--- src/rtl/hop_param_ctrl.sv ---
// Hop-kernel input sequencer: captures a hop request, runs the serial F/F' mod
// engine, presents kernel inputs for one settle cycle and latches the returned channel.
module hop_param_ctrl #(
  parameter int unsigned MODBITS = 26,
  parameter int unsigned NMIN    = 20,
  parameter int unsigned NMAX    = 79
) (
  input  logic        clk,
  input  logic        rstz,
  input  logic        req,
  output logic        ready,
  input  logic [1:0]  mode,
  input  logic [27:0] clk_in,
  input  logic [27:0] addr_in,
  input  logic [79:0] afh_map_in,
  input  logic [6:0]  afh_n_in,
  output logic [4:0]  k_X,
  output logic [4:0]  k_C,
  output logic [4:0]  k_A,
  output logic [3:0]  k_B,
  output logic [8:0]  k_D,
  output logic [6:0]  k_E,
  output logic [6:0]  k_F,
  output logic [6:0]  k_Fp,
  output logic        k_Y1,
  output logic [5:0]  k_Y2,
  output logic [79:0] k_map,
  output logic [6:0]  k_modN,
  input  logic [6:0]  k_fk,
  output logic [6:0]  fk,
  output logic        done,
  output logic        err
);

  localparam int unsigned CW = $clog2(MODBITS);

  typedef enum logic [1:0] {S_IDLE, S_MOD, S_SETTLE, S_DONE} state_e;

  typedef struct packed {
    logic [4:0]  x;
    logic        y1;
    logic [5:0]  y2;
    logic [4:0]  a;
    logic [3:0]  b;
    logic [4:0]  c;
    logic [8:0]  d;
    logic [6:0]  e;
    logic [6:0]  f;
    logic [6:0]  fp;
    logic [79:0] map;
    logic [6:0]  modn;
  } kset_t;

  state_e         state_q;
  logic [CW-1:0]  cnt_q;
  logic [27:1]    clk_q;
  logic [27:0]    addr_q;
  logic [79:0]    map_q;
  logic [6:0]     n_q;
  logic [1:0]     mode_q;
  logic [7:0]     r79_q, rN_q;
  logic [7:0]     r79_d, rN_d;
  kset_t          k_q;
  logic [6:0]     fk_q;
  logic           done_q, err_q, ready_q;

  logic [MODBITS-1:0] vbits;
  logic               b_bit;
  logic [6:0]         modn_eff;
  logic [8:0]         t79, tN;
  logic               last_iter;
  logic               unused_clk0;

  // CLK[0] plays no part in any kernel input.
  assign unused_clk0 = clk_in[0];

  function automatic kset_t build_k(input logic [1:0]  m,
                                    input logic [27:1] c,
                                    input logic [27:0] a,
                                    input logic [79:0] mp,
                                    input logic [6:0]  n,
                                    input logic [7:0]  f,
                                    input logic [7:0]  fp);
    kset_t k;
    k      = '0;
    k.b    = a[22:19];
    k.e    = {a[13], a[11], a[9], a[7], a[5], a[3], a[1]};
    k.map  = {1'b0, {79{1'b1}}};
    k.modn = 7'd79;
    if (m == 2'b00) begin
      k.x = c[16:12];
      k.a = a[27:23];
      k.c = {a[8], a[6], a[4], a[2], a[0]};
      k.d = a[18:10];
    end else begin
      k.x  = c[6:2];
      k.y1 = c[1];
      k.y2 = {c[1], 5'b00000};
      k.a  = a[27:23] ^ c[25:21];
      k.c  = {a[8], a[6], a[4], a[2], a[0]} ^ c[20:16];
      k.d  = a[18:10] ^ c[15:7];
      k.f  = 7'(f);
      k.fp = 7'(fp);
      if (m == 2'b10) begin
        k.map  = mp;
        k.modn = n;
      end
    end
    return k;
  endfunction

  // MSB-first walk over {CLK[27:7],5'b0}; F' sees all bits, F stops one short (x16 vs x32).
  always_comb begin
    vbits     = {clk_q[27:7], 5'b00000};
    b_bit     = vbits[CW'(MODBITS - 1) - cnt_q];
    last_iter = (cnt_q == CW'(MODBITS - 1));
    modn_eff  = (mode_q == 2'b10) ? n_q : 7'd79;
    t79       = {r79_q, b_bit};
    tN        = {rN_q, b_bit};
    r79_d     = (t79 >= 9'd79) ? 8'(t79 - 9'd79) : 8'(t79);
    rN_d      = (tN >= {2'b00, modn_eff}) ? 8'(tN - {2'b00, modn_eff}) : 8'(tN);
  end

  always_ff @(posedge clk or negedge rstz) begin
    if (!rstz) begin
      state_q <= S_IDLE;
      cnt_q   <= '0;
      clk_q   <= '0;
      addr_q  <= '0;
      map_q   <= '0;
      n_q     <= '0;
      mode_q  <= '0;
      r79_q   <= '0;
      rN_q    <= '0;
      k_q     <= '0;
      fk_q    <= '0;
      done_q  <= 1'b0;
      err_q   <= 1'b0;
      ready_q <= 1'b1;
    end else begin
      done_q <= 1'b0;
      err_q  <= 1'b0;
      unique case (state_q)
        S_IDLE: begin
          if (req) begin
            clk_q   <= clk_in[27:1];
            addr_q  <= addr_in;
            map_q   <= afh_map_in;
            n_q     <= afh_n_in;
            mode_q  <= mode;
            r79_q   <= '0;
            rN_q    <= '0;
            cnt_q   <= '0;
            ready_q <= 1'b0;
            if (mode == 2'b00) begin
              k_q     <= build_k(mode, clk_in[27:1], addr_in, afh_map_in, afh_n_in, '0, '0);
              state_q <= S_SETTLE;
            end else if ((mode == 2'b11) ||
                         ((mode == 2'b10) &&
                          ((afh_n_in < 7'(NMIN)) || (afh_n_in > 7'(NMAX))))) begin
              done_q  <= 1'b1;
              err_q   <= 1'b1;
              state_q <= S_DONE;
            end else begin
              state_q <= S_MOD;
            end
          end
        end
        S_MOD: begin
          rN_q <= rN_d;
          if (!last_iter) begin
            r79_q <= r79_d;
            cnt_q <= cnt_q + 1'b1;
          end else begin
            k_q     <= build_k(mode_q, clk_q, addr_q, map_q, n_q, r79_q, rN_d);
            state_q <= S_SETTLE;
          end
        end
        S_SETTLE: begin
          fk_q    <= k_fk;
          done_q  <= 1'b1;
          state_q <= S_DONE;
        end
        S_DONE: begin
          ready_q <= 1'b1;
          state_q <= S_IDLE;
        end
        default: state_q <= S_IDLE;
      endcase
    end
  end

  assign ready  = ready_q;
  assign done   = done_q;
  assign err    = err_q;
  assign fk     = fk_q;
  assign k_X    = k_q.x;
  assign k_Y1   = k_q.y1;
  assign k_Y2   = k_q.y2;
  assign k_A    = k_q.a;
  assign k_B    = k_q.b;
  assign k_C    = k_q.c;
  assign k_D    = k_q.d;
  assign k_E    = k_q.e;
  assign k_F    = k_q.f;
  assign k_Fp   = k_q.fp;
  assign k_map  = k_q.map;
  assign k_modN = k_q.modn;

endmodule
--- config.mk ---
export PLATFORM = asap7
export DESIGN_NAME = hop_param_ctrl
export DESIGN_NICKNAME = d
export VERILOG_FILES = /design/src/rtl/hop_param_ctrl.sv
export SDC_FILE = /design/constraint.sdc
export NUM_CORES = 1
export LEC_CHECK = 0
export BUFFER_PORTS_ARGS = -buffer_cell BUFx2_ASAP7_75t_R
export CAP_MARGIN = 20
export CORE_MARGIN = 2.5
export CORE_UTILIZATION = 52
export CORNER = TC
export DETAILED_ROUTE_END_ITERATION = 8
export PLACE_DENSITY = 0.79
export SYNTH_ARGS = -nofsm -noshare
export SYNTH_HDL_FRONTEND = slang
export SYNTH_SLANG_ARGS = --single-unit
--- constraint.sdc ---
# times in ps, capacitances in fF
create_clock -name clk -period 510 [get_ports clk]
set_clock_uncertainty 10 [all_clocks]
set_input_delay 102 -clock clk [delete_from_list [all_inputs] [get_ports clk]]
set_output_delay 102 -clock clk [all_outputs]
set_load 2 [all_outputs]
==> summary.txt, run 1 <==
Run status
  – Status: finished, violations left
  – Failing checks: setup timing

Yosys
  – Synth warn: 1
  – Synth cell types: 39
  – Synth async-reset ratio: 100%
  – Post-synthesis cell area: 224 um2
  – Synth area leaders: DFFASRHQNx1, AO21x1, AOI21x1
  – Share of the synthesized area in the top cell type: 53.1%
  – Yosys top cell by area: DFFASRHQNx1
  – Post-synthesis sequential area ratio: 53.1%
  – Synth Instances: 1493
  – Register bit total from synthesis: 314
  – Most common cell in the netlist: DFFASRHQNx1
  – Top_reg_cell synth: DFFASRHQNx1
  – Syn Area/Cell: 0.150 um2
  – Most frequent cells after synthesis: DFFASRHQNx1, AO21x1, INVx1, NOR2x1, AOI21x1

STA
  – Tmin final: 529 ps
  – Max frequency: 1890 MHz
  – Slew Viols, Final: 0
  – Fin. Hold Viols: 0
  – Crit share post-route: 104%
  – Fin worst setup slack: -18.7 ps
  – RSZ-0062 raised after global routing: yes
  – Setup violators final: 2
  – Worst-Margin Slew: 294 ps
  – Slew headroom: 8.04%

Critical path
  – Reg2Reg Capture Point: k_Fp[6]
  – RR Startpoint: cnt_q[1]
  – R2R Setup Slk: -19 ps
  – CP Max Fanout: 7
  – CP arrival: 592 ps
  – FF-to-FF path depth: 16
  – Critical path startpoint: cnt_q[1]
  – WS Path Type: register to register
  – Critical path launch point type: register
  – CP Capture Point: k_Fp[6]
  – Worst setup EP type: register
  – Worst EP required: 573 ps

Global routing
  – First-pass GRT wire length: 8.34 mm
  – Largest net degree at the start of global routing: 127
  – GR peak layer: M2
  – Vias in the first global route: 14600
  – Grt ovf: 0
  – M4 Use GR: 5.05%
  – M3 GRT Util: 18.2%
  – Gr usage total: 9.66%
  – GR Util M2: 20.6%

Drt
  – Vias: 15900
  – DRT M2 WL: 1.81 mm
  – Wirelength per Cell: 2.40 um
  – DR iter-0 viols: 382
  – First-pass iteration count of the detailed router: 5
  – Final WL: 5.48 mm
  – M4 WL: 808 um
  – Final ANT Viol Nets: 0
  – WL M3: 2.53 mm
  – Post-route DRC: 0
  – Via/cell ratio: 6.97

Power
  – Worst VDD drop: 0.00510 V
  – Reg power frac: 36.9%
  – Int Power: 0.00251 W
  – Switching share of power: 38.5%
  – Lkg Pwr: 192 nW
  – Post-layout power: 0.00408 W
  – Sw power: 0.00157 W
  – PwrDens: 14900 nW/um2
  – Clk pwr share: 16.1%
  – Combinational Power Share: 47.0%

Clock network
  – CTS Sinks: 314
  – Clock root buffer: BUFx4
  – H-tree Lvls: 2
  – Clk buf depth: 3
  – Clock Latency Late Sink: 102 ps
  – CTS clock-pin slew for the worst setup and hold paths: 16 ps
  – CTS tree: built
  – Num CTS Buffers: 39

Layout
  – Fill cells: 2166
  – Final nets: 2255
  – Layout area overhead: 22.0%
  – Design Area, Final: 273 um2
  – Layout cell share with drive strength beyond 1: 27.5%
  – Ant. Diodes: 0

Hold path
  – Hold Path Class: input port to register

Floorplanning
  – Placement Rows: 76
  – Chip Width: 25.8 um
  – Die footprint: 663 um2
  – Starting density of the core: 52.8%
  – I/O pins: 308
  – DIE HEIGHT: 25.8 um
  – Placeable Area: 424 um2

Job
  – Total of max-cap violations: 0

Placed design
  – Port-buffer cells: 301
  – Placed inst area: 261 um2
  – GPL Wtd Cong: 0.561
  – Place WS: -19.9 ps
  – Final HPWL DP: 4.05 mm
-- registers in the layout, indices dropped and copies added, names as in the netlist, 7 cells and up --
name    cells
k_E         7
k_F         7
addr_q     28
map_q      80
r79_q       8
n_q         7
k_Fp        7
k_modN      7
fk          7
k_map      80
rN_q        8
clk_q      27
k_D         9
-- placed cells by master, fill, tap and decap left out, types with 8 or more instances in the layout --
master,synthesis,layout
OAI22x1,23,23
BUFx3,1,43
OR3x1,19,19
NAND2x1,56,56
AND3x1,110,110
AOI21x1,121,121
DFFASRHQNx1,314,314
NOR2x1,149,149
BUFx2,107,317
AO21x1,210,210
BUFx6f,4,10
TIEHIx1,1,314
INVx1,184,184
BUFx8,0,47
OAI21x1,8,8
OA21x2,16,16
XNOR2x2,30,30
AND2x2,39,38
OA211x2,54,54
-- how the worst min path moves through the flow --
stage,startpoint,to,slack [ps],depth (start not counted)
after detailed placement,k_map[79],k_map[79],47,1
after global routing,afh_map_in[41],map_q[41],0.3,2
final,afh_map_in[51],map_q[51],8,2
after floorplan,k_map[79],k_map[79],45,1
after CTS,rstz,map_q[52],4,2
after global placement,k_map[79],k_map[79],47,1
-- critical path, stage by stage (launching register included) --
cell,delay (ps)
DFFASRHQNx1,61
BUFx6f,26
BUFx6f,18
OR3x1,27
OA211x2,39
OA31x2,28
AOI22x1,21
FAx1,40
NAND2x1,20
OA211x2,31
OAI21x1,11
OA211x2,38
OR3x1,30
XNOR2x2,29
OA21x2,22
XOR2x2,30
OAI22x1,17
-- stage by stage --
stage          hold WS (ps)  utilization [%]  setup TNS, ps  std cells
2_1_floorplan          44.8                -          -29.0       1810
3_3_place_gp           46.5             61.6          -30.4       2202
3_5_place_dp           46.9             61.6          -38.0       2202
4_1_cts                3.92             64.3          -18.2       2279
5_1_grt               0.259             64.4          -65.0       2282
6_report               8.10             64.4          -29.8       2282
-- per-layer routing --
layer  vias up  share of wire [%]
M5           2                6.0
M6           0              0.073
M4         220                 15
M1        5812                  -
M7           -                  0
M3        1126                 46
M2        8740                 33
-- cells by family after synthesis --
kind of cell	synth area share (%)
adders and majority gates	0.208
xor gates and xnor gates	2.52
other	0.0390
AOI/OAI and AO/OA	21.2
DFF	53.1
and+or+nand+nor	15.5
buffers and inverters	7.37
-- cell type report --
class | instances | area, um2 | area share (%)
Tie cell | 319 | 14.0 | 5.11
Clock buffer | 70 | 10.7 | 3.92
Inverter | 184 | 8.05 | 2.95
Multi-Input combinational cell | 881 | 88.5 | 32.4
Tap cell | 152 | 4.43 | 1.62
Sequential cell | 314 | 119 | 43.6
Clock inverter | 2 | 0.175 | 0.0640
Timing Repair Buffer | 360 | 28.5 | 10.4
-- power groups by stage --
stage          Combinational (W)  Clock (W)  Sequential, W
3_5_place_dp             0.00190          0        0.00152
5_1_grt                  0.00202   0.000687        0.00153
3_3_place_gp             0.00188          0        0.00151
2_1_floorplan            0.00153          0        0.00146
4_1_cts                  0.00191   0.000662        0.00151
6_report                 0.00192   0.000658        0.00151
-- timing repair --
item / in CTS / in global routing
hold buffers: 1 / 1
pin swaps: 2 / 0
endpoints found under the hold margin: 10 / 4
gates resized for setup: 3 / 2
setup endpoints to repair: 3 / 4
setup buffers: 4 / 2
No activity file was read; power rests on OpenSTA's default activity.
==> inputs of run 2 (changes only) <==
--- a/config.mk
+++ b/config.mk
@@ -13,3 +13,3 @@
 export DETAILED_ROUTE_END_ITERATION = 8
-export PLACE_DENSITY = 0.79
+export PLACE_DENSITY_LB_ADDON = 0.3
 export SYNTH_ARGS = -nofsm -noshare
==> constraint.sdc (replaced) <==
# times in ps, capacitances in fF
create_clock -name clk -period 510 [get_ports clk]
set_clock_uncertainty 10 [all_clocks]
set_input_delay 153 -clock clk [delete_from_list [all_inputs] [get_ports clk]]
set_output_delay 153 -clock clk [all_outputs]
set_load 2 [all_outputs]
==> summary.txt, run 2 (same netlist as run 1, synthesis figures left out) <==
STA
  – Slew Viols, Final: 92 (was 0)
  – Worst-Margin Slew: 348 ps (was 294 ps)
  – Fin. Hold Viols: 0 (unchanged)
  – Fin worst setup slack: -21.7 ps (was -18.7 ps)
  – Setup violators final: 4 (was 2)
  – Slew headroom: -8.68% (was 8.04%)
  – RSZ-0062 raised after global routing: yes (unchanged)
  – Max frequency: 1880 MHz (was 1890 MHz)
  – Crit share post-route: 104% (about the same)
  – Tmin final: 532 ps (was 529 ps)

Clock network
  – CTS Sinks: 314 (unchanged)
  – Num CTS Buffers: 39 (unchanged)
  – Clk buf depth: 3 (unchanged)
  – CTS tree: built (unchanged)
  – Cts hold-fix bufs: 0 (was 1)
  – H-tree Lvls: 2 (unchanged)
  – Clock root buffer: BUFx4 (unchanged)
  – CTS clock-pin slew for the worst setup and hold paths: 15 ps (was 16 ps)
  – Clock Latency Late Sink: 102 ps (about the same)

Critical path
  – Worst EP required: 575 ps (was 573 ps)
  – Reg2Reg Capture Point: k_Fp[6] (unchanged)
  – FF-to-FF path depth: 16 (unchanged)
  – CP Max Fanout: 8 (was 7)
  – CP Capture Point: k_Fp[6] (unchanged)
  – CP arrival: 597 ps (was 592 ps)
  – WS Path Type: register to register (unchanged)
  – Critical path startpoint: cnt_q[0] (was cnt_q[1])
  – RR Startpoint: cnt_q[0] (was cnt_q[1])
  – R2R Setup Slk: -22 ps (was -19 ps)
  – Worst setup EP type: register (unchanged)
  – Critical path launch point type: register (unchanged)

Layout
  – Layout cell share with drive strength beyond 1: 27.4% (was 27.5%)
  – Final core utilization: 64.0% (was 64.4%)
  – Ant. Diodes: 0 (unchanged)
  – Fill cells: 2257 (was 2166)
  – Final cell count without fillers: 2278 (was 2282)
  – Commonest non-fill, non-tap cell in the layout: BUFx2 (unchanged)
  – Final nets: 2256 (was 2255)
  – Multi-input combinational cell area: 88.5 um2 (about the same)
  – Seq. cell area: 119 um2 (unchanged)
  – Most used cells in the layout excluding fill and tap cells: BUFx2, DFFASRHQNx1, TIEHIx1 (unchanged)
  – Layout area overhead: 21.3% (was 22.0%)

Global routing
  – First-pass GRT wire length: 8.29 mm (was 8.34 mm)
  – Largest net degree at the start of global routing: 111 (was 127)
  – Grt ovf: 0 (unchanged)
  – Gr usage total: 9.61% (was 9.66%)
  – Vias in the first global route: 14600 (about the same)

Floorplanning
  – DIE HEIGHT: 25.8 um (unchanged)
  – Placement Rows: 76 (unchanged)
  – Die footprint: 663 um2 (unchanged)
  – I/O pins: 308 (unchanged)
  – Placeable Area: 424 um2 (unchanged)
  – Chip Width: 25.8 um (unchanged)
  – Starting density of the core: 52.8% (unchanged)

Drt
  – DR iter-0 viols: 407 (was 382)
  – Via/cell ratio: 6.96 (was 6.97)
  – Vias: 15900 (about the same)
  – Wirelength per Cell: 2.39 um (was 2.40 um)
  – First-pass iteration count of the detailed router: 4 (was 5)
  – Final ANT Viol Nets: 0 (unchanged)
  – DRT M2 WL: 1.75 mm (was 1.81 mm)
  – Final WL: 5.45 mm (was 5.48 mm)
  – M4 WL: 811 um (was 808 um)
  – Post-route DRC: 0 (unchanged)
  – WL M3: 2.54 mm (was 2.53 mm)

Power
  – Worst VDD drop: 0.00521 V (was 0.00510 V)
  – PwrDens: 14800 nW/um2 (was 14900 nW/um2)
  – Lkg Pwr: 189 nW (was 192 nW)
  – Post-layout power: 0.00402 W (was 0.00408 W)

Placed design
  – Port-buffer cells: 301 (unchanged)
  – GPL Wtd Cong: 0.563 (was 0.561)
  – Final HPWL DP: 4.04 mm (was 4.05 mm)
  – Dpl cells: 2205 (was 2202)

Hold path
  – Hold Path Class: input port to asynchronous set/reset pin (was input port to register)

Run status
  – Status: finished, violations left (unchanged)
  – Failing checks: slew limit, setup timing (was setup timing)

Job
  – Total of max-cap violations: 0 (unchanged)
-- run 2: cell types whose count changed in the layout (fill, tap and decap cells not counted) --
| cell | change |
|---|---|
| AND2x2 | -1 |
| AND2x4 | +1 |
| BUFx10 | -2 |
| BUFx2 | +1 |
| BUFx24 | -1 |
| BUFx3 | +5 |
| BUFx6f | -1 |
| BUFx8 | -6 |
| INVx1 | -1 |
| INVx2 | +1 |
| INVx4 | +1 |
| INVx5 | -1 |
-- run 2: worst max-delay path, stage by stage (launching register included) --
cell,delay [ps]
DFFASRHQNx1,70
BUFx6f,29
AND2x4,19
AO21x1,21
AO221x1,30
AO21x1,28
AOI22x1,26
FAx1,44
NAND2x1,19
OA211x2,31
OAI21x1,11
OA211x2,38
OR3x1,30
XNOR2x2,29
OA21x2,23
XOR2x2,31
OAI22x1,16
-- run 2: repair_timing --
| action | in CTS | in global routing |
|---|---|---|
| endpoints found under the hold margin | 0 | 0 |
| resized for setup | 2 | 1 |
| endpoints found under the setup margin | 2 | 5 |
| pin swaps | 2 | 1 |
| setup buffers | 4 | 2 |
-- run 2: metrics by stage --
step                      hold WS, ps  worst slack, ps  TNS (ps)  area (um2)
after CTS                        43.1            -19.3     -36.2         272
after floorplan                  44.8            -16.0     -29.0         238
final                            41.9            -21.7     -46.7         272
after global placement           46.7            -11.2     -21.7         262
after global routing             35.1            -35.7     -94.6         272
after detailed placement         47.2            -16.6     -32.7         262
-- run 2: per-layer routing --
metal  vias to the layer above  GRT usage (%)  part of all wire (%)
M1                        5811              -                     -
M2                        8726           20.2                    32
M3                        1086           18.5                    47
M4                         238           4.82                    15
M5                           2           4.05                   6.5
M6                           0              0                     0
M7                           -              0                     0
-- run 2: cell type report --
type | count | area share [%]
tap | 152 | 1.63
inverter | 184 | 2.97
tie | 319 | 5.13
clock buffer | 65 | 3.48
clock inverter | 2 | 0.0590
sequential | 314 | 43.8
timing repair buffer | 361 | 10.4
multi-input combinational | 881 | 32.6
-- run 2: worst min path at each step --
stage | cells after the start | endpoint | slack (ps) | startpoint
2_1_floorplan | 1 | k_map[79] | 45 | k_map[79]
3_3_place_gp | 1 | k_map[79] | 47 | k_map[79]
3_5_place_dp | 1 | k_Fp[6] | 47 | k_Fp[6]
4_1_cts | 1 | k_map[52] | 43 | rstz
5_1_grt | 1 | k_map[49] | 35 | rstz
6_report | 1 | k_map[49] | 42 | rstz
-- run 2: power breakdown --
part	total, W	internal, W	switching [W]
logic	0.00192	0.000902	0.00102
registers	0.00150	0.00121	0.000290
clock network	0.000602	0.000344	0.000257
==> inputs of run 3 (changes only) <==
Settings changed: ABC_AREA set to 1, CORE_MARGIN 2.5 to 1, CORE_UTILIZATION 52 to 51.
==> summary.txt, run 3 <==
Power
  – Lkg Pwr: 181 nW (was 189 nW)
  – Post-layout power: 0.00398 W (was 0.00402 W)
  – Worst VDD drop: 0.00566 V (was 0.00521 V)
  – PwrDens: 14900 nW/um2 (was 14800 nW/um2)

Drt
  – Post-route DRC: 0 (unchanged)
  – WL M3: 2.35 mm (was 2.54 mm)
  – M4 WL: 637 um (was 811 um)
  – Via/cell ratio: 7.00 (was 6.96)
  – DR top layer: M5
  – DR iter-0 viols: 445 (was 407)
  – Vias: 15800 (was 15900)
  – Final ANT Viol Nets: 0 (unchanged)
  – First-pass iteration count of the detailed router: 4 (unchanged)
  – Wirelength per Cell: 2.18 um (was 2.39 um)
  – DRT M2 WL: 1.68 mm (was 1.75 mm)
  – Final WL: 4.91 mm (was 5.45 mm)

STA
  – Post-route setup TNS: 0 ps (was -46.7 ps)
  – Slew headroom: 28.0% (was -8.68%)
  – Max frequency: 2090 MHz (was 1880 MHz)
  – Tmin final: 478 ps (was 532 ps)
  – WHS: 40.6 ps (was 41.9 ps)
  – Setup violators final: 0 (was 4)
  – Worst-Margin Slew: 230 ps (was 348 ps)
  – RSZ-0062 raised after global routing: no (was yes)
  – Slew Viols, Final: 0 (was 92)
  – Crit share post-route: 93.8% (was 104%)
  – Fin. Hold Viols: 0 (unchanged)

Clock network
  – CTS tree: built (unchanged)
  – Post-CTS sizing: 0 (was 2)
  – CTS clock-pin slew for the worst setup and hold paths: 16 ps (was 15 ps)
  – H-tree Lvls: 2 (unchanged)
  – Clock root buffer: BUFx4 (unchanged)
  – Num CTS Buffers: 39 (unchanged)
  – Cts hold-fix bufs: 0 (unchanged)
  – Clk buf depth: 3 (unchanged)
  – Post-CTS setup buffer count: 0 (was 4)
  – Clock Latency Late Sink: 99 ps (was 102 ps)
  – CTS Sinks: 314 (unchanged)

Yosys
  – Syn Area/Cell: 0.148 um2 (was 0.150 um2)
  – Synth warn: 1 (unchanged)
  – Synth area leaders: DFFASRHQNx1, AO21x1, NOR2x1 (was DFFASRHQNx1, AO21x1, AOI21x1)
  – Share of the synthesized area in the top cell type: 54.0% (was 53.1%)
  – Post-synthesis sequential area ratio: 54.0% (was 53.1%)
  – Post-synthesis cell area: 220 um2 (was 224 um2)
  – Synth async-reset ratio: 100% (unchanged)
  – Top_reg_cell synth: DFFASRHQNx1 (unchanged)
  – Most common cell in the netlist: DFFASRHQNx1 (unchanged)
  – Most frequent cells after synthesis: DFFASRHQNx1, AO21x1, INVx1, NOR2x1, AOI21x1 (unchanged)
  – Synth cell types: 36 (was 39)
  – Yosys top cell by area: DFFASRHQNx1 (unchanged)
  – Synth Instances: 1488 (was 1493)
  – Register bit total from synthesis: 314 (unchanged)

Critical path
  – CP Max Fanout: 12 (was 8)
  – CP Cell Sequence: INVx5 -> NAND2x1 -> OAI21x1 -> NOR3x1 -> OAI21x1 -> NAND2x2 -> NAND2x2 -> FAx1 -> INVx1 -> AND3x1 -> INVx1 -> NAND2x1 -> XOR2x2 -> OAI21x1 -> AO21x2 -> OAI21x1 (was BUFx6f -> AND2x4 -> AO21x1 -> AO221x1 -> AO21x1 -> AOI22x1 -> FAx1 -> NAND2x1 -> OA211x2 -> OAI21x1 -> OA211x2 -> OR3x1 -> XNOR2x2 -> OA21x2 -> XOR2x2 -> OAI22x1)
  – CP arrival: 546 ps (was 597 ps)
  – Worst Path Buf+Inv: 3 (was 1)
  – Slowest stage delay, CP: 98 ps (was 70 ps)
  – FF-to-FF path depth: 16 (unchanged)
  – Crit-path most repeated cell: OAI21x1
  – Reg2Reg Capture Point: k_Fp[6] (unchanged)
  – Kind of cell adding the most delay to the critical path: simple AND/OR/NAND/NOR gates (was compound AO/OA/AOI/OAI gates)
  – Critical path launch point type: register (unchanged)
  – WS Path Type: register to register (unchanged)
  – Crit path max-delay cell type: DFFASRHQNx1 (unchanged)
  – RR Startpoint: cnt_q[1] (was cnt_q[0])
  – R2R Setup Slk: 32 ps (was -22 ps)
  – Worst EP required: 578 ps (was 575 ps)
  – Worst setup EP type: register (unchanged)

Floorplanning
  – I/O pins: 308 (unchanged)
  – DIE HEIGHT: 22.8 um (was 25.8 um)
  – Placement Rows: 76 (unchanged)
  – Die footprint: 519 um2 (was 663 um2)
  – Chip Width: 22.8 um (was 25.8 um)
  – Starting density of the core: 51.8% (was 52.8%)
  – Placeable Area: 426 um2 (was 424 um2)

Hold path
  – Hold Path Class: input port to asynchronous set/reset pin (unchanged)

Placed design
  – Port-buffer cells: 301 (unchanged)
  – GPL Wtd Cong: 0.569 (was 0.563)
  – Final HPWL DP: 3.42 mm (was 4.04 mm)
  – Placed inst area: 257 um2 (was 262 um2)

Global routing
  – First-pass GRT wire length: 7.64 mm (was 8.29 mm)
  – Largest net degree at the start of global routing: 152 (was 111)
  – Grt ovf: 0 (unchanged)
  – Vias in the first global route: 14800 (was 14600)
  – Gr usage total: 11.4% (was 9.61%)

Layout
  – Design Area, Final: 267 um2 (was 272 um2)
  – Layout cell share with drive strength beyond 1: 22.5% (was 27.4%)
  – Seq. cell area: 119 um2 (unchanged)
  – Fill cells: 2158 (was 2257)
  – Ant. Diodes: 0 (unchanged)
  – Most used cells in the layout excluding fill and tap cells: DFFASRHQNx1, TIEHIx1, BUFx2 (was BUFx2, DFFASRHQNx1, TIEHIx1)
  – Multi-input combinational cell area: 84.8 um2 (was 88.5 um2)
  – Layout area overhead: 21.2% (was 21.3%)
  – Final core utilization: 62.8% (was 64.0%)
  – Final nets: 2233 (was 2256)

Job
  – Total of max-cap violations: 0 (unchanged)

Run status
  – Status: completed (was finished, violations left)
## run 3: how the worst max path moves through the flow
stage	startpoint	to	cells past startpoint
4_1_cts	cnt_q[1]	k_Fp[6]	16
3_3_place_gp	cnt_q[1]	k_Fp[6]	16
2_1_floorplan	cnt_q[0]	k_Fp[6]	18
5_1_grt	cnt_q[1]	k_Fp[6]	16
3_5_place_dp	cnt_q[1]	k_Fp[6]	16
6_report	cnt_q[1]	k_Fp[6]	16
## run 3: metal layers
metal	vias to the layer above	GRT usage (%)
M4	223	3.66
M3	1176	22.8
M5	0	3.83
M6	0	0
M7	-	0
M1	5698	-
M2	8692	26.0
## run 3: logic make-up (layout without fill, tap and decap cells)
logic type / Yosys count / in the layout / synth area share, %
AOI/OAI and AO/OA: 462 / 462 / 21.7
xor gates and xnor gates: 9 / 9 / 0.661
adders and majority gates: 1 / 1 / 0.0926
buffers and inverters: 304 / 601 / 7.50
DFF: 314 / 314 / 54.0
other: 2 / 319 / 0.0397
and+or+nand+nor: 396 / 396 / 16.1
## run 3: cell type report
| type | count | share of cell area, % |
|---|---|---|
| multi-input combinational | 868 | 31.8 |
| sequential | 314 | 44.6 |
| inverter | 208 | 3.45 |
| tap | 152 | 1.66 |
| clock inverter | 2 | 0.0600 |
| timing repair buffer | 327 | 9.56 |
| tie | 319 | 5.22 |
| clock buffer | 64 | 3.74 |
## run 3: metrics by stage
stage	instances	worst slack [ps]
after floorplan	1805	68.2
after global placement	2187	41.6
after detailed placement	2187	35.6
after CTS	2253	34.2
after global routing	2254	16.9
final	2254	31.7
## run 3: report_power, final
| group | switching, W | total [W] | internal [W] |
|---|---|---|---|
| registers | 0.000277 | 0.00148 | 0.00120 |
| clock network | 0.000258 | 0.000628 | 0.000370 |
| logic | 0.00107 | 0.00187 | 0.000798 |
